===== src/rtl/gfx256_pkg.sv =====
// gfx256_pkg: shared state encoding and requester indices for the gfx256 read arbiter
package gfx256_pkg;
    typedef enum logic [2:0] {IDLE, HITCHK, ISSUE, WAIT, RESP} rdarb_state_e;
    localparam int RDARB_REQ_Z     = 0;
    localparam int RDARB_REQ_TEX   = 1;
    localparam int RDARB_REQ_BLEND = 2;
endpackage


===== src/rtl/gfx256_rr_pick.sv =====
// gfx256_rr_pick: combinational round-robin picker, search starts just after the last grant
module gfx256_rr_pick #(
    parameter int NREQ = 3,
    parameter int IW   = (NREQ > 1) ? $clog2(NREQ) : 1
) (
    input  logic [NREQ-1:0] req_i,
    input  logic [IW-1:0]   ptr_i,
    output logic [NREQ-1:0] gnt_o,
    output logic [IW-1:0]   idx_o,
    output logic            any_o
);
    logic [IW-1:0] j;
    // Walk from farthest to nearest candidate so the nearest one after ptr wins
    always_comb begin
        gnt_o = '0;
        idx_o = '0;
        any_o = 1'b0;
        j     = '0;
        for (int k = NREQ; k >= 1; k--) begin
            j = IW'((int'(ptr_i) + k) % NREQ);
            if (req_i[j]) begin
                gnt_o    = '0;
                gnt_o[j] = 1'b1;
                idx_o    = j;
                any_o    = 1'b1;
            end
        end
    end
endmodule


===== src/rtl/gfx256_rd_arbiter.sv =====
// gfx256_rd_arbiter: round-robin share of the wbm read port between 256-bit line requesters.
// Define GFX256_RDARB_LINEBUF_EN to add a one-line read buffer invalidated by snoop/flush.
module gfx256_rd_arbiter
    import gfx256_pkg::*;
#(
    parameter int NREQ = 3
) (
    input  logic                  clk_i,
    input  logic                  rst_ni,
    input  logic [NREQ-1:0]       req_i,
    input  logic [NREQ-1:0][26:0] addr_i,
    input  logic [NREQ-1:0][31:0] sel_i,
    output logic [NREQ-1:0]       ack_o,
    output logic [255:0]          data_o,
    output logic                  mem_request_o,
    output logic [26:0]           mem_addr_o,
    output logic [31:0]           mem_sel_o,
    input  logic                  mem_ack_i,
    input  logic [255:0]          mem_data_i,
    input  logic                  wbm_busy_i,
    input  logic                  snoop_valid_i,
    input  logic [26:0]           snoop_addr_i,
    input  logic                  flush_i
);
    localparam int IW = (NREQ > 1) ? $clog2(NREQ) : 1;
    localparam logic [IW-1:0] PTR_RST = IW'(NREQ - 1);

    rdarb_state_e    state_q;
    logic [IW-1:0]   ptr_q;
    logic [IW-1:0]   gidx_q;
    logic [NREQ-1:0] gnt_q;
    logic [NREQ-1:0] ack_q;
    logic [255:0]    data_q;
    logic            mreq_q;
    logic [26:0]     maddr_q;
    logic [31:0]     msel_q;
    logic [NREQ-1:0] pick_gnt;
    logic [IW-1:0]   pick_idx;
    logic            pick_any;
    logic            hit;
    logic            fill;
    logic [255:0]    lb_data;

    gfx256_rr_pick #(.NREQ(NREQ), .IW(IW)) u_pick (
        .req_i (req_i),
        .ptr_i (ptr_q),
        .gnt_o (pick_gnt),
        .idx_o (pick_idx),
        .any_o (pick_any)
    );

    assign fill = (state_q == ISSUE || state_q == WAIT) && mreq_q && mem_ack_i;

`ifdef GFX256_RDARB_LINEBUF_EN
    logic         lb_valid_q;
    logic         lb_valid_d;
    logic [26:0]  lb_tag_q;
    logic [255:0] lb_data_q;
    logic         kill_req;
    logic         kill_tag;

    assign kill_req = flush_i || (snoop_valid_i && snoop_addr_i == maddr_q);
    assign kill_tag = flush_i || (snoop_valid_i && snoop_addr_i == lb_tag_q);
    assign hit      = lb_valid_q && lb_tag_q == maddr_q && !kill_req;
    assign lb_data  = lb_data_q;

    // A fill that collides with a write to its own line is returned but not kept
    always_comb lb_valid_d = fill ? !kill_req : lb_valid_q && !kill_tag;

    // Line buffer storage, loaded on every bus fill
    always_ff @(posedge clk_i or negedge rst_ni) begin
        if (!rst_ni) begin
            lb_valid_q <= 1'b0;
            lb_tag_q   <= '0;
            lb_data_q  <= '0;
        end else begin
            lb_valid_q <= lb_valid_d;
            if (fill) begin
                lb_tag_q  <= maddr_q;
                lb_data_q <= mem_data_i;
            end
        end
    end
`else
    logic unused_snoop;

    assign unused_snoop = ^{snoop_valid_i, snoop_addr_i, flush_i};
    assign hit          = 1'b0;
    assign lb_data      = '0;
`endif

    // Arbitration, bus handshake and all registered outputs
    always_ff @(posedge clk_i or negedge rst_ni) begin
        if (!rst_ni) begin
            state_q <= IDLE;
            ptr_q   <= PTR_RST;
            gidx_q  <= '0;
            gnt_q   <= '0;
            ack_q   <= '0;
            data_q  <= '0;
            mreq_q  <= 1'b0;
            maddr_q <= '0;
            msel_q  <= '0;
        end else begin
            ack_q  <= '0;
            data_q <= '0;
            case (state_q)
                IDLE: begin
                    if (pick_any) begin
                        gnt_q   <= pick_gnt;
                        gidx_q  <= pick_idx;
                        maddr_q <= addr_i[pick_idx];
                        msel_q  <= sel_i[pick_idx];
                        state_q <= HITCHK;
                    end
                end
                HITCHK: begin
                    if (hit) begin
                        ack_q   <= gnt_q;
                        data_q  <= lb_data;
                        state_q <= RESP;
                    end else begin
                        mreq_q  <= !wbm_busy_i;
                        state_q <= ISSUE;
                    end
                end
                ISSUE, WAIT: begin
                    if (fill) begin
                        ack_q   <= gnt_q;
                        data_q  <= mem_data_i;
                        mreq_q  <= 1'b0;
                        state_q <= RESP;
                    end else if (mreq_q) begin
                        state_q <= WAIT;
                    end else begin
                        mreq_q <= !wbm_busy_i;
                    end
                end
                RESP: begin
                    ptr_q   <= gidx_q;
                    maddr_q <= '0;
                    msel_q  <= '0;
                    state_q <= IDLE;
                end
                default: state_q <= IDLE;
            endcase
        end
    end

    assign ack_o         = ack_q;
    assign data_o        = data_q;
    assign mem_request_o = mreq_q;
    assign mem_addr_o    = maddr_q;
    assign mem_sel_o     = msel_q;
endmodule


===== config.mk =====
export PLATFORM = ihp-sg13g2
export DESIGN_NAME = gfx256_rd_arbiter
export DESIGN_NICKNAME = d
export VERILOG_FILES = /design/src/rtl/gfx256_pkg.sv /design/src/rtl/gfx256_rr_pick.sv /design/src/rtl/gfx256_rd_arbiter.sv
export SDC_FILE = /design/constraint.sdc
export NUM_CORES = 1
export LEC_CHECK = 0
export ABC_CLOCK_PERIOD_IN_PS = 3650
export BUFFER_PORTS_ARGS = -buffer_cell sg13g2_buf_2
export CAP_MARGIN = 20
export CORE_ASPECT_RATIO = 0.8
export CORE_UTILIZATION = 25
export CTS_CLUSTER_SIZE = 6
export DETAILED_ROUTE_END_ITERATION = 6
export GPL_ROUTABILITY_DRIVEN = 0
export PLACE_DENSITY = 0.59
export SYNTH_ARGS = -nofsm -noshare
export SYNTH_HDL_FRONTEND = slang
export SYNTH_SLANG_ARGS = --single-unit

===== constraint.sdc =====
create_clock -name clk_i -period 3.65 [get_ports clk_i]
set_clock_uncertainty 0.15 [all_clocks]
set_input_delay 0.1825 -clock clk_i [delete_from_list [all_inputs] [get_ports clk_i]]
set_output_delay 0.1825 -clock clk_i [all_outputs]
set_load 0.05 [all_outputs]

==> flow_metrics.py, run 1 <==
metrics = {
    "final_layout": {
        "area.sequential_um2": 16000,
        "multi_input_area_um2": 5640,
        "layout-drive-gt1-share_pct": 36.5,
        "area_growth_pct": 70.4,
        "layout_commonest_cell": "buf_2",
        "layout_common_cells": "buf_2, dlygate4sd3_1, dfrbpq_1",
        "fillers": 5170,
        "nNetsFinal": 2746,
        "diodes": 0,
    },
    "clock_network": {
        "clock_latency_ns": 0.28,
        "cts_setup_buffers": 0,
        "cts_tree": "built",
        "numCtsBuffers": 64,
        "clkTransAtPathRegs_ns": 0.02,
        "cts_hold_buf": 371,
        "cts.sinks": 327,
        "cts.htree.levels": 3,
        "cts_resized": 0,
        "clock_tree.buffer_depth": 3,
        "cts_root_buffer": "buf_16",
    },
    "sta": {
        "rsz0062_at_grt": "false",
        "hold_ws_ns": 0.0311,
        "relSlewSlack_pct": 60.7,
        "maxSlewViolCount": 0,
        "finalCritPeriodShare_pct": 84.8,
        "max_freq_ghz": 0.323,
        "timing.setup.tns_ns": 0,
        "drv_fanout": 0,
        "finalHoldViolCount": 0,
        "setup_viol_count_final": 0,
        "fin_crit_ns": 3.10,
        "tightest_slew_ns": 0.985,
    },
    "synthesis": {
        "synth_comb_area_leader": "simple AND/OR/NAND/NOR gates",
        "ys_seq_area_share_pct": 70.4,
        "ys_warn_count": 1,
        "synth_compound_area_share_pct": 8.69,
        "synth_cell_type_count": 25,
        "synth-simple-area-share_pct": 15.6,
        "mappedNetlistNets": 1473,
        "synth_top_area_share_pct": 70.4,
        "synthXorXnorAreaFrac_pct": 0,
        "synth_area_leaders": "dfrbpq_1, and2_1, o21ai_1",
        "syn_area_um2": 22700,
        "synth_top_cell_by_area": "dfrbpq_1",
        "ys_ff_latch": 327,
        "synth_mux_area_share_pct": 0.479,
        "syn_area_per_cell_um2": 22.7,
        "syn_inst": 1004,
    },
    "worst_setup_path": {
        "slowest_delay_ns": 0.78,
        "worst_path_max_delay_cell": "a221oi_1",
        "path_class": "primary input to flop",
        "cp-end-kind": "flop",
        "critPathBufInv": 6,
        "cp.arrival_ns": 3.11,
        "cp_common_cell": "dlygate4sd3_1",
        "cp_top_family": "buffers and inverters",
        "worst-path-max-fanout": 8,
        "required_ns": 3.67,
        "path_cells": "dlygate4sd3_1, buf_2, or2_1, a221oi_1, buf_1, buf_1, nor2b_1, a221oi_1, dlygate4sd3_1, o21ai_1, dlygate4sd3_1",
        "start_kind": "primary input",
    },
    "global_route": {
        "first_global_vias": 12900,
        "grt_max_degree": 9,
        "overflow": 0,
        "grt_first_pass_wirelength_um": 114000,
        "track_usage_pct": 9.08,
        "antenna_found_initial": 1,
    },
    "detailed_routing": {
        "vias_per_cell": 5.63,
        "wire_per_inst_um": 36.3,
        "drtAntennaViolNets": 0,
        "wl_metal4_um": 3470,
        "first_iter_violations": 880,
        "wl_metal2_um": 50500,
        "wl_um": 82700,
        "firstDrtPassIters": 5,
        "drc_errors": 0,
        "num_vias": 12800,
        "routed-wl-metal3_um": 28700,
    },
    "pwr": {
        "powerDensity_nw_per_um2": 361,
        "vdd_ir_drop_max_v": 0.00585,
        "p_leak_nw": 3630,
    },
    "status": {
        "outcome": "finished clean",
    },
    "die": {
        "die_h_um": 305,
        "start_util_pct": 25.2,
        "die_w_um": 372,
        "rows": 71,
        "die_area_um2": 113000,
        "ios": 788,
        "n_tap_cell": 0,
        "core_area_um2": 90400,
    },
    "placement": {
        "io_buffer_count": 758,
        "dp_hpwl_um": 63700,
    },
    "run": {
        "cap_violations": 0,
    },
    "min_path": {
        "hp-class": "primary input to flop",
    },
}
-- stage by stage --
stage                     power, W  setup WS, ns  util [%]  instance area (µm²)  instances
after CTS                   0.0140         0.566      42.9                38800       2277
after global placement     0.00949          1.35      32.9                29700       1840
after detailed placement   0.00953          1.28      32.9                29700       1840
final                       0.0140         0.553      42.9                38800       2277
after floorplan            0.00839          2.39         -                22700       1004
after global routing        0.0145         0.300      42.9                38800       2277
-- sequential cells by signal (all words and copies together), names as in the netlist --
register,count
data_o,256
mem_sel_o,32
mem_addr_o,27
ack_o,3
state_q,3
gidx_q,2
ptr_q,2
gnt_q,1
mem_request_o,1
-- worst register-to-register path, delay by kind of cell, from the launching register on --
family | cells | stage delay (ns)
simple gates | 2 | 0.19
compound gates | 2 | 0.21
flops | 1 | 0.22
buf+inv | 8 | 2.12
-- final timing paths --
check | from | endpoint | slack (ns) | depth (start not counted)
setup / recovery | req_i[0] | mem_addr_o[12] | 0.55 | 11
hold / removal | sel_i[56] | mem_sel_o[24] | 0.03 | 3
setup reg to reg | ptr_q[0] | mem_addr_o[12] | 0.66 | 12
hold reg to reg | gnt_q[0] | ack_o[0] | 0.11 | 1
max in group asynchronous | rst_ni | data_o[182] | 1.94 | 6
min in group asynchronous | rst_ni | data_o[42] | 0.38 | 2
-- per-layer routing --
layer   GRT usage [%]  vias to the layer above  share of wire (%)
Metal1              -                     6167                  -
Metal2           25.7                     6190                 61
Metal3           11.6                      453                 35
Metal4          0.394                        2                4.2
Metal5              0                        -             0.0048
-- layout make-up --
cell class | count | area share, %
Inverter | 7 | 0.103
Clock buffer | 66 | 7.67
Multi-Input combinational cell | 590 | 14.5
Timing Repair Buffer | 1287 | 36.4
Sequential cell | 327 | 41.3
-- power breakdown --
part / internal [W] / switching [W] / total [W]
registers: 0.00595 / 0.000220 / 0.00617
logic: 0.00155 / 0.00246 / 0.00401
clock network: 0.00260 / 0.00120 / 0.00381
total: 0.0101 / 0.00389 / 0.0140
-- cell families (layout without fill, tap and decap cells) --
logic type	after synthesis	in the layout
AO/OA/AOI/OAI	183	183
buffers and inverters	87	1360
flip-flops	327	327
multiplexers	6	6
AND/OR/NAND/NOR	401	401
-- synth_stat cells --
cell      count
nand3_1       6
nor2_2        1
buf_8        12
o21ai_1     122
nand4_1       4
nor2b_1      58
dfrbpq_1    327
inv_2         1
or2_1         2
buf_2        46
and4_1        1
nor4_2        1
buf_1        13
a221oi_1     58
nor3_1        2
buf_4         5
and2_1      262
nand2b_1      2
nor2_1        2
mux2_1        6
a21oi_1       2
nand2_1      60
buf_16        4
a22oi_1       1
inv_1         6
No activity file was read; power rests on OpenSTA's default activity.
==> run 2: changes to the inputs <==
--- a/config.mk
+++ b/config.mk
@@ -5,7 +5,7 @@
 export SDC_FILE = /design/constraint.sdc
 export NUM_CORES = 1
 export LEC_CHECK = 0
-export ABC_CLOCK_PERIOD_IN_PS = 3650
+export ABC_CLOCK_PERIOD_IN_PS = 2900
 export BUFFER_PORTS_ARGS = -buffer_cell sg13g2_buf_2
 export CAP_MARGIN = 20
 export CORE_ASPECT_RATIO = 0.8
==> constraint.sdc (replaced) <==
create_clock -name clk_i -period 2.9 [get_ports clk_i]
set_clock_uncertainty 0.15 [all_clocks]
set_input_delay 0.145 -clock clk_i [delete_from_list [all_inputs] [get_ports clk_i]]
set_output_delay 0.145 -clock clk_i [all_outputs]
set_load 0.05 [all_outputs]
==> flow_metrics.py, run 2 (synthesized netlist as in run 1, its figures left out) <==
metrics = {
    "final_layout": {
        "layout_common_cells": "buf_2, dlygate4sd3_1, dfrbpq_1",
        "layout_commonest_cell": "buf_2",
        "largest_register_ffs": 256,
        "layout-drive-gt1-share_pct": 36.7,
        "nNetsFinal": 2766,
        "area_growth_pct": 71.7,
        "fin_util_pct": 43.2,
    },
    "die": {
        "n_tap_cell": 0,
        "core_area_um2": 90400,
        "die_h_um": 305,
        "start_util_pct": 25.2,
        "rows": 71,
        "die_area_um2": 113000,
        "die_w_um": 372,
        "ios": 788,
    },
    "worst_setup_path": {
        "path_class": "primary input to flop",
        "slowest_delay_ns": 0.42,
        "worst-path-max-fanout": 8,
        "reg2reg_to": "mem_addr_o[15]",
        "reg2reg_from": "ptr_q[0]",
        "cp.arrival_ns": 2.65,
        "rr_worst_depth": 9,
        "cp_common_cell": "dlygate4sd3_1",
        "start_kind": "primary input",
        "cp_top_family": "buffers and inverters",
        "worst_path_max_delay_cell": "dlygate4sd3_1",
        "path_cells": "dlygate4sd3_1, buf_2, or2_1, a221oi_1, buf_8, buf_2, buf_1, buf_1, nor2b_1, a221oi_1, dlygate4sd3_1, o21ai_1, dlygate4sd3_1",
        "rrSetupSlack_ns": 0.35,
        "cp-end-kind": "flop",
        "critPathBufInv": 8,
        "required_ns": 2.91,
    },
    "sta": {
        "hold_ws_ns": 0.0462,
        "finalHoldViolCount": 0,
        "fin_crit_ns": 2.64,
        "finalCritPeriodShare_pct": 91.1,
        "maxSlewViolCount": 0,
        "rsz0062_at_grt": "false",
        "max_freq_ghz": 0.379,
        "relSlewSlack_pct": 65.1,
        "timing.setup.tns_ns": 0,
        "drv_fanout": 0,
        "setup_viol_count_final": 0,
        "fin_ws_ns": 0.259,
        "tightest_slew_ns": 0.875,
    },
    "detailed_routing": {
        "drtAntennaViolNets": 0,
        "vias_per_cell": 5.61,
        "first_iter_violations": 759,
        "firstDrtPassIters": 4,
        "drc_errors": 0,
        "num_vias": 12900,
        "wire_per_inst_um": 36.2,
        "wl_um": 83100,
    },
    "run": {
        "cap_violations": 0,
    },
    "placement": {
        "dp_hpwl_um": 63800,
        "io_buffer_count": 758,
        "pre_cts_ws_ns": 0.733,
    },
    "clock_network": {
        "numCtsBuffers": 64,
        "cts.htree.levels": 3,
        "clock_latency_ns": 0.29,
        "cts_resized": 0,
        "cts.sinks": 327,
        "cts_setup_buffers": 0,
        "clkTransAtPathRegs_ns": 0.02,
        "clock_tree.buffer_depth": 3,
        "cts_root_buffer": "buf_16",
        "cts_tree": "built",
    },
    "pwr": {
        "vdd_ir_drop_max_v": 0.00545,
        "powerDensity_nw_per_um2": 454,
        "p_leak_nw": 3610,
    },
    "min_path": {
        "hp-class": "primary input to flop",
        "hp-start": "addr_i[53]",
        "whs_endpoint": "mem_addr_o[26]",
        "hold_depth": 4,
    },
    "global_route": {
        "track_usage_pct": 9.22,
        "first_global_vias": 13200,
        "overflow": 0,
        "grt_first_pass_wirelength_um": 117000,
        "antenna_found_initial": 1,
        "grt_max_degree": 9,
    },
    "status": {
        "outcome": "finished clean",
    },
}
==> run 2: layer usage <==
layer	share of wire (%)	global-route usage, %	wire length, µm
Metal2	61	25.9	50300
Metal3	35	11.9	28800
Metal4	4.8	0.494	4000
Metal5	0.011	0	9
==> run 2: stage by stage <==
stage | instance area [µm²] | instances | total power [W]
finish | 39100 | 2298 | 0.0177
global route | 39100 | 2298 | 0.0184
CTS | 39100 | 2297 | 0.0177
detailed placement | 29900 | 1849 | 0.0120
global placement | 29900 | 1849 | 0.0120
floorplan | 22700 | 1004 | 0.0106
==> run 2: worst max path at each step <==
stage,start,end,slack (ns),depth (start not counted)
floorplan,ptr_q[0],mem_addr_o[26],1.66,7
global placement,req_i[2],mem_sel_o[15],0.80,8
detailed placement,req_i[2],mem_sel_o[12],0.73,8
CTS,req_i[0],mem_sel_o[16],0.29,10
global route,req_i[0],mem_addr_o[1],0.06,13
finish,req_i[0],mem_addr_o[1],0.26,13
==> run 2: cell type report <==
| cell class | count | area, µm² |
|---|---|---|
| antenna | 1 | 5.44 |
| clock buffer | 66 | 2970 |
| fill | 5175 | 51400 |
| inverter | 7 | 39.9 |
| multi-input combinational | 590 | 5640 |
| sequential | 327 | 16000 |
| timing repair buffer | 1307 | 14400 |
==> run 2: timing repair <==
action,in CTS,in global routing
endpoints found under the hold margin,317,0
hold buffers,382,0
endpoints found under the setup margin,0,0
==> run 2: power by group <==
part,switching (W),total [W],internal (W)
combinational,0.00310,0.00518,0.00207
sequential,0.000286,0.00777,0.00749
clock,0.00151,0.00479,0.00327
total,0.00490,0.0177,0.0128
==> run 2: worst reg2reg max path, delay by kind of cell (launching register included) <==
| family | cells | stage delay [ns] |
|---|---|---|
| compound gates | 2 | 0.22 |
| simple gates | 2 | 0.34 |
| flops | 1 | 0.21 |
| buf+inv | 5 | 1.49 |
==> run 3: changes to the inputs <==
--- a/config.mk
+++ b/config.mk
@@ -14,6 +14,7 @@
 export DETAILED_ROUTE_END_ITERATION = 6
 export GPL_ROUTABILITY_DRIVEN = 0
 export PLACE_DENSITY = 0.59
+export SETUP_SLACK_MARGIN = 0.5
 export SYNTH_ARGS = -nofsm -noshare
 export SYNTH_HDL_FRONTEND = slang
 export SYNTH_SLANG_ARGS = --single-unit
==> flow_metrics.py, run 3 (synthesized netlist as in run 1, its figures left out) <==
metrics = {
    "global_route": {
        "antenna_found_initial": 1,
        "track_usage_pct": 9.24,
        "overflow": 0,
        "grt_first_pass_wirelength_um": 117000,
        "grt_max_degree": 9,
        "first_global_vias": 13100,
    },
    "clock_network": {
        "numCtsBuffers": 64,
        "clkTransAtPathRegs_ns": 0.02,
        "cts_root_buffer": "buf_16",
        "cts_tree": "built",
        "clock_tree.buffer_depth": 3,
        "clock_latency_ns": 0.28,
        "cts.sinks": 327,
        "cts.htree.levels": 3,
    },
    "final_layout": {
        "layout_common_cells": "buf_2, dlygate4sd3_1, dfrbpq_1",
        "area_growth_pct": 73.3,
        "area.sequential_um2": 16000,
        "layout_commonest_cell": "buf_2",
        "largest_register_ffs": 256,
        "multi_input_area_um2": 5640,
        "fillers": 5109,
        "layout-drive-gt1-share_pct": 36.7,
        "nNetsFinal": 2789,
    },
    "worst_setup_path": {
        "cp_top_family": "buffers and inverters",
        "required_ns": 2.91,
        "start_kind": "primary input",
        "critPathBufInv": 7,
        "rr_worst_depth": 8,
        "worst_path_max_delay_cell": "dlygate4sd3_1",
        "cp_common_cell": "buf_2",
        "cp.arrival_ns": 2.30,
        "path_cells": "dlygate4sd3_1, buf_2, or2_1, a221oi_1, buf_8, buf_2, buf_1, buf_2, nor2b_1, a221oi_1, dlygate4sd3_1, o21ai_1",
        "slowest_delay_ns": 0.43,
        "reg2reg_from": "ptr_q[0]",
        "path_class": "primary input to flop",
        "crit_start": "req_i[0]",
        "path_depth": 12,
        "worst-path-max-fanout": 8,
        "cp-end-kind": "flop",
    },
    "sta": {
        "relSlewSlack_pct": 88.7,
        "finalHoldViolCount": 3,
        "rsz0062_at_grt": "false",
        "drv_fanout": 0,
        "maxSlewViolCount": 0,
        "setup_viol_count_final": 0,
        "fin_crit_ns": 2.29,
        "max_freq_ghz": 0.436,
        "hold_ws_ns": -0.0133,
        "timing.setup.tns_ns": 0,
        "tightest_slew_ns": 0.283,
        "finalCritPeriodShare_pct": 79.1,
    },
    "pwr": {
        "p_clk_share_pct": 27.5,
        "vdd_ir_drop_max_v": 0.00470,
        "p_int_w": 0.0125,
        "swShare_pct": 28.0,
        "power.share.combinational_pct": 27.8,
        "power.switching_w": 0.00488,
        "powerDensity_nw_per_um2": 441,
        "pwr-share-seq_pct": 44.6,
        "p_leak_nw": 3610,
    },
    "detailed_routing": {
        "drc_errors": 0,
        "wire_per_inst_um": 36.0,
        "wl_metal2_um": 50700,
        "firstDrtPassIters": 4,
        "first_iter_violations": 791,
        "wl_um": 83600,
        "drtAntennaViolNets": 0,
        "route.top_layer_used": "Metal5",
        "wl_metal4_um": 4060,
        "num_vias": 13100,
        "routed-wl-metal3_um": 28800,
        "vias_per_cell": 5.62,
    },
    "placement": {
        "dp_hpwl_um": 63800,
        "io_buffer_count": 758,
    },
    "min_path": {
        "hp-start": "sel_i[41]",
        "hold_depth": 3,
        "hp-class": "primary input to flop",
    },
    "die": {
        "ios": 788,
        "die_h_um": 305,
        "die_area_um2": 113000,
        "rows": 71,
        "die_w_um": 372,
        "n_tap_cell": 0,
        "start_util_pct": 25.2,
        "core_area_um2": 90400,
    },
    "run": {
        "cap_violations": 0,
    },
    "status": {
        "violations": "negative hold slack",
        "outcome": "complete, but fails checks",
    },
}
## run 3: cell count changes in the layout (fill, tap and decap cells not counted), sizes merged
cell,before,now
buf,991,1000
dlygate4sd3,382,396
## run 3: layout make-up
type | count | area share, %
flip-flops and latches | 327 | 40.6
repair buffers | 1330 | 37.4
multi-input cells | 590 | 14.3
clock buffers | 66 | 7.54
inverters | 7 | 0.101
diodes | 1 | 0.0138
## run 3: what timing repair did
action	in CTS	in global routing
setup buffers	0	9
hold endpoints to repair	317	10
hold buffers	385	11
resized for setup	0	4
endpoints found under the setup margin	0	19
## run 3: final timing paths
path | endpoint | slack [ns]
max reg2reg | mem_addr_o[6] | 0.72
min | mem_sel_o[9] | -0.01
max | mem_addr_o[6] | 0.61
min in group asynchronous | data_o[39] | 0.12
max in group asynchronous | data_o[4] | 1.68
min reg2reg | ack_o[0] | 0.11
## run 3: power groups by stage
stage                     logic, W  registers, W  clock network (W)
after CTS                  0.00474       0.00776            0.00481
after global routing       0.00516       0.00783            0.00501
after floorplan            0.00134       0.00922                  0
final                      0.00484       0.00777            0.00479
after detailed placement   0.00423       0.00781                  0
after global placement     0.00420       0.00779                  0
## run 3: per-stage QoR
stage	utilization (%)	power [W]	area (µm²)	cells	setup slack, ns
final	43.6	0.0174	39400	2321	0.607
after global routing	43.6	0.0180	39400	2321	0.493
after CTS	43.2	0.0173	39100	2300	0.611
after detailed placement	33.0	0.0120	29900	1849	0.733
after global placement	33.0	0.0120	29900	1849	0.801
after floorplan	-	0.0106	22700	1004	1.66
## run 3: routing by layer
metal   up-vias  GRT usage [%]
Metal4       10          0.453
Metal3      523           11.8
Metal5        -         0.0272
Metal1     6265              -
Metal2     6256           26.1
## run 3: worst reg2reg max path: stages (launching register included)
cell and delay (ns):
dfrbpq_1 0.21, nand2b_1 0.09, and2_1 0.25, buf_1 0.23
buf_1 0.24, buf_1 0.23, a221oi_1 0.14, dlygate4sd3_1 0.43
o21ai_1 0.09
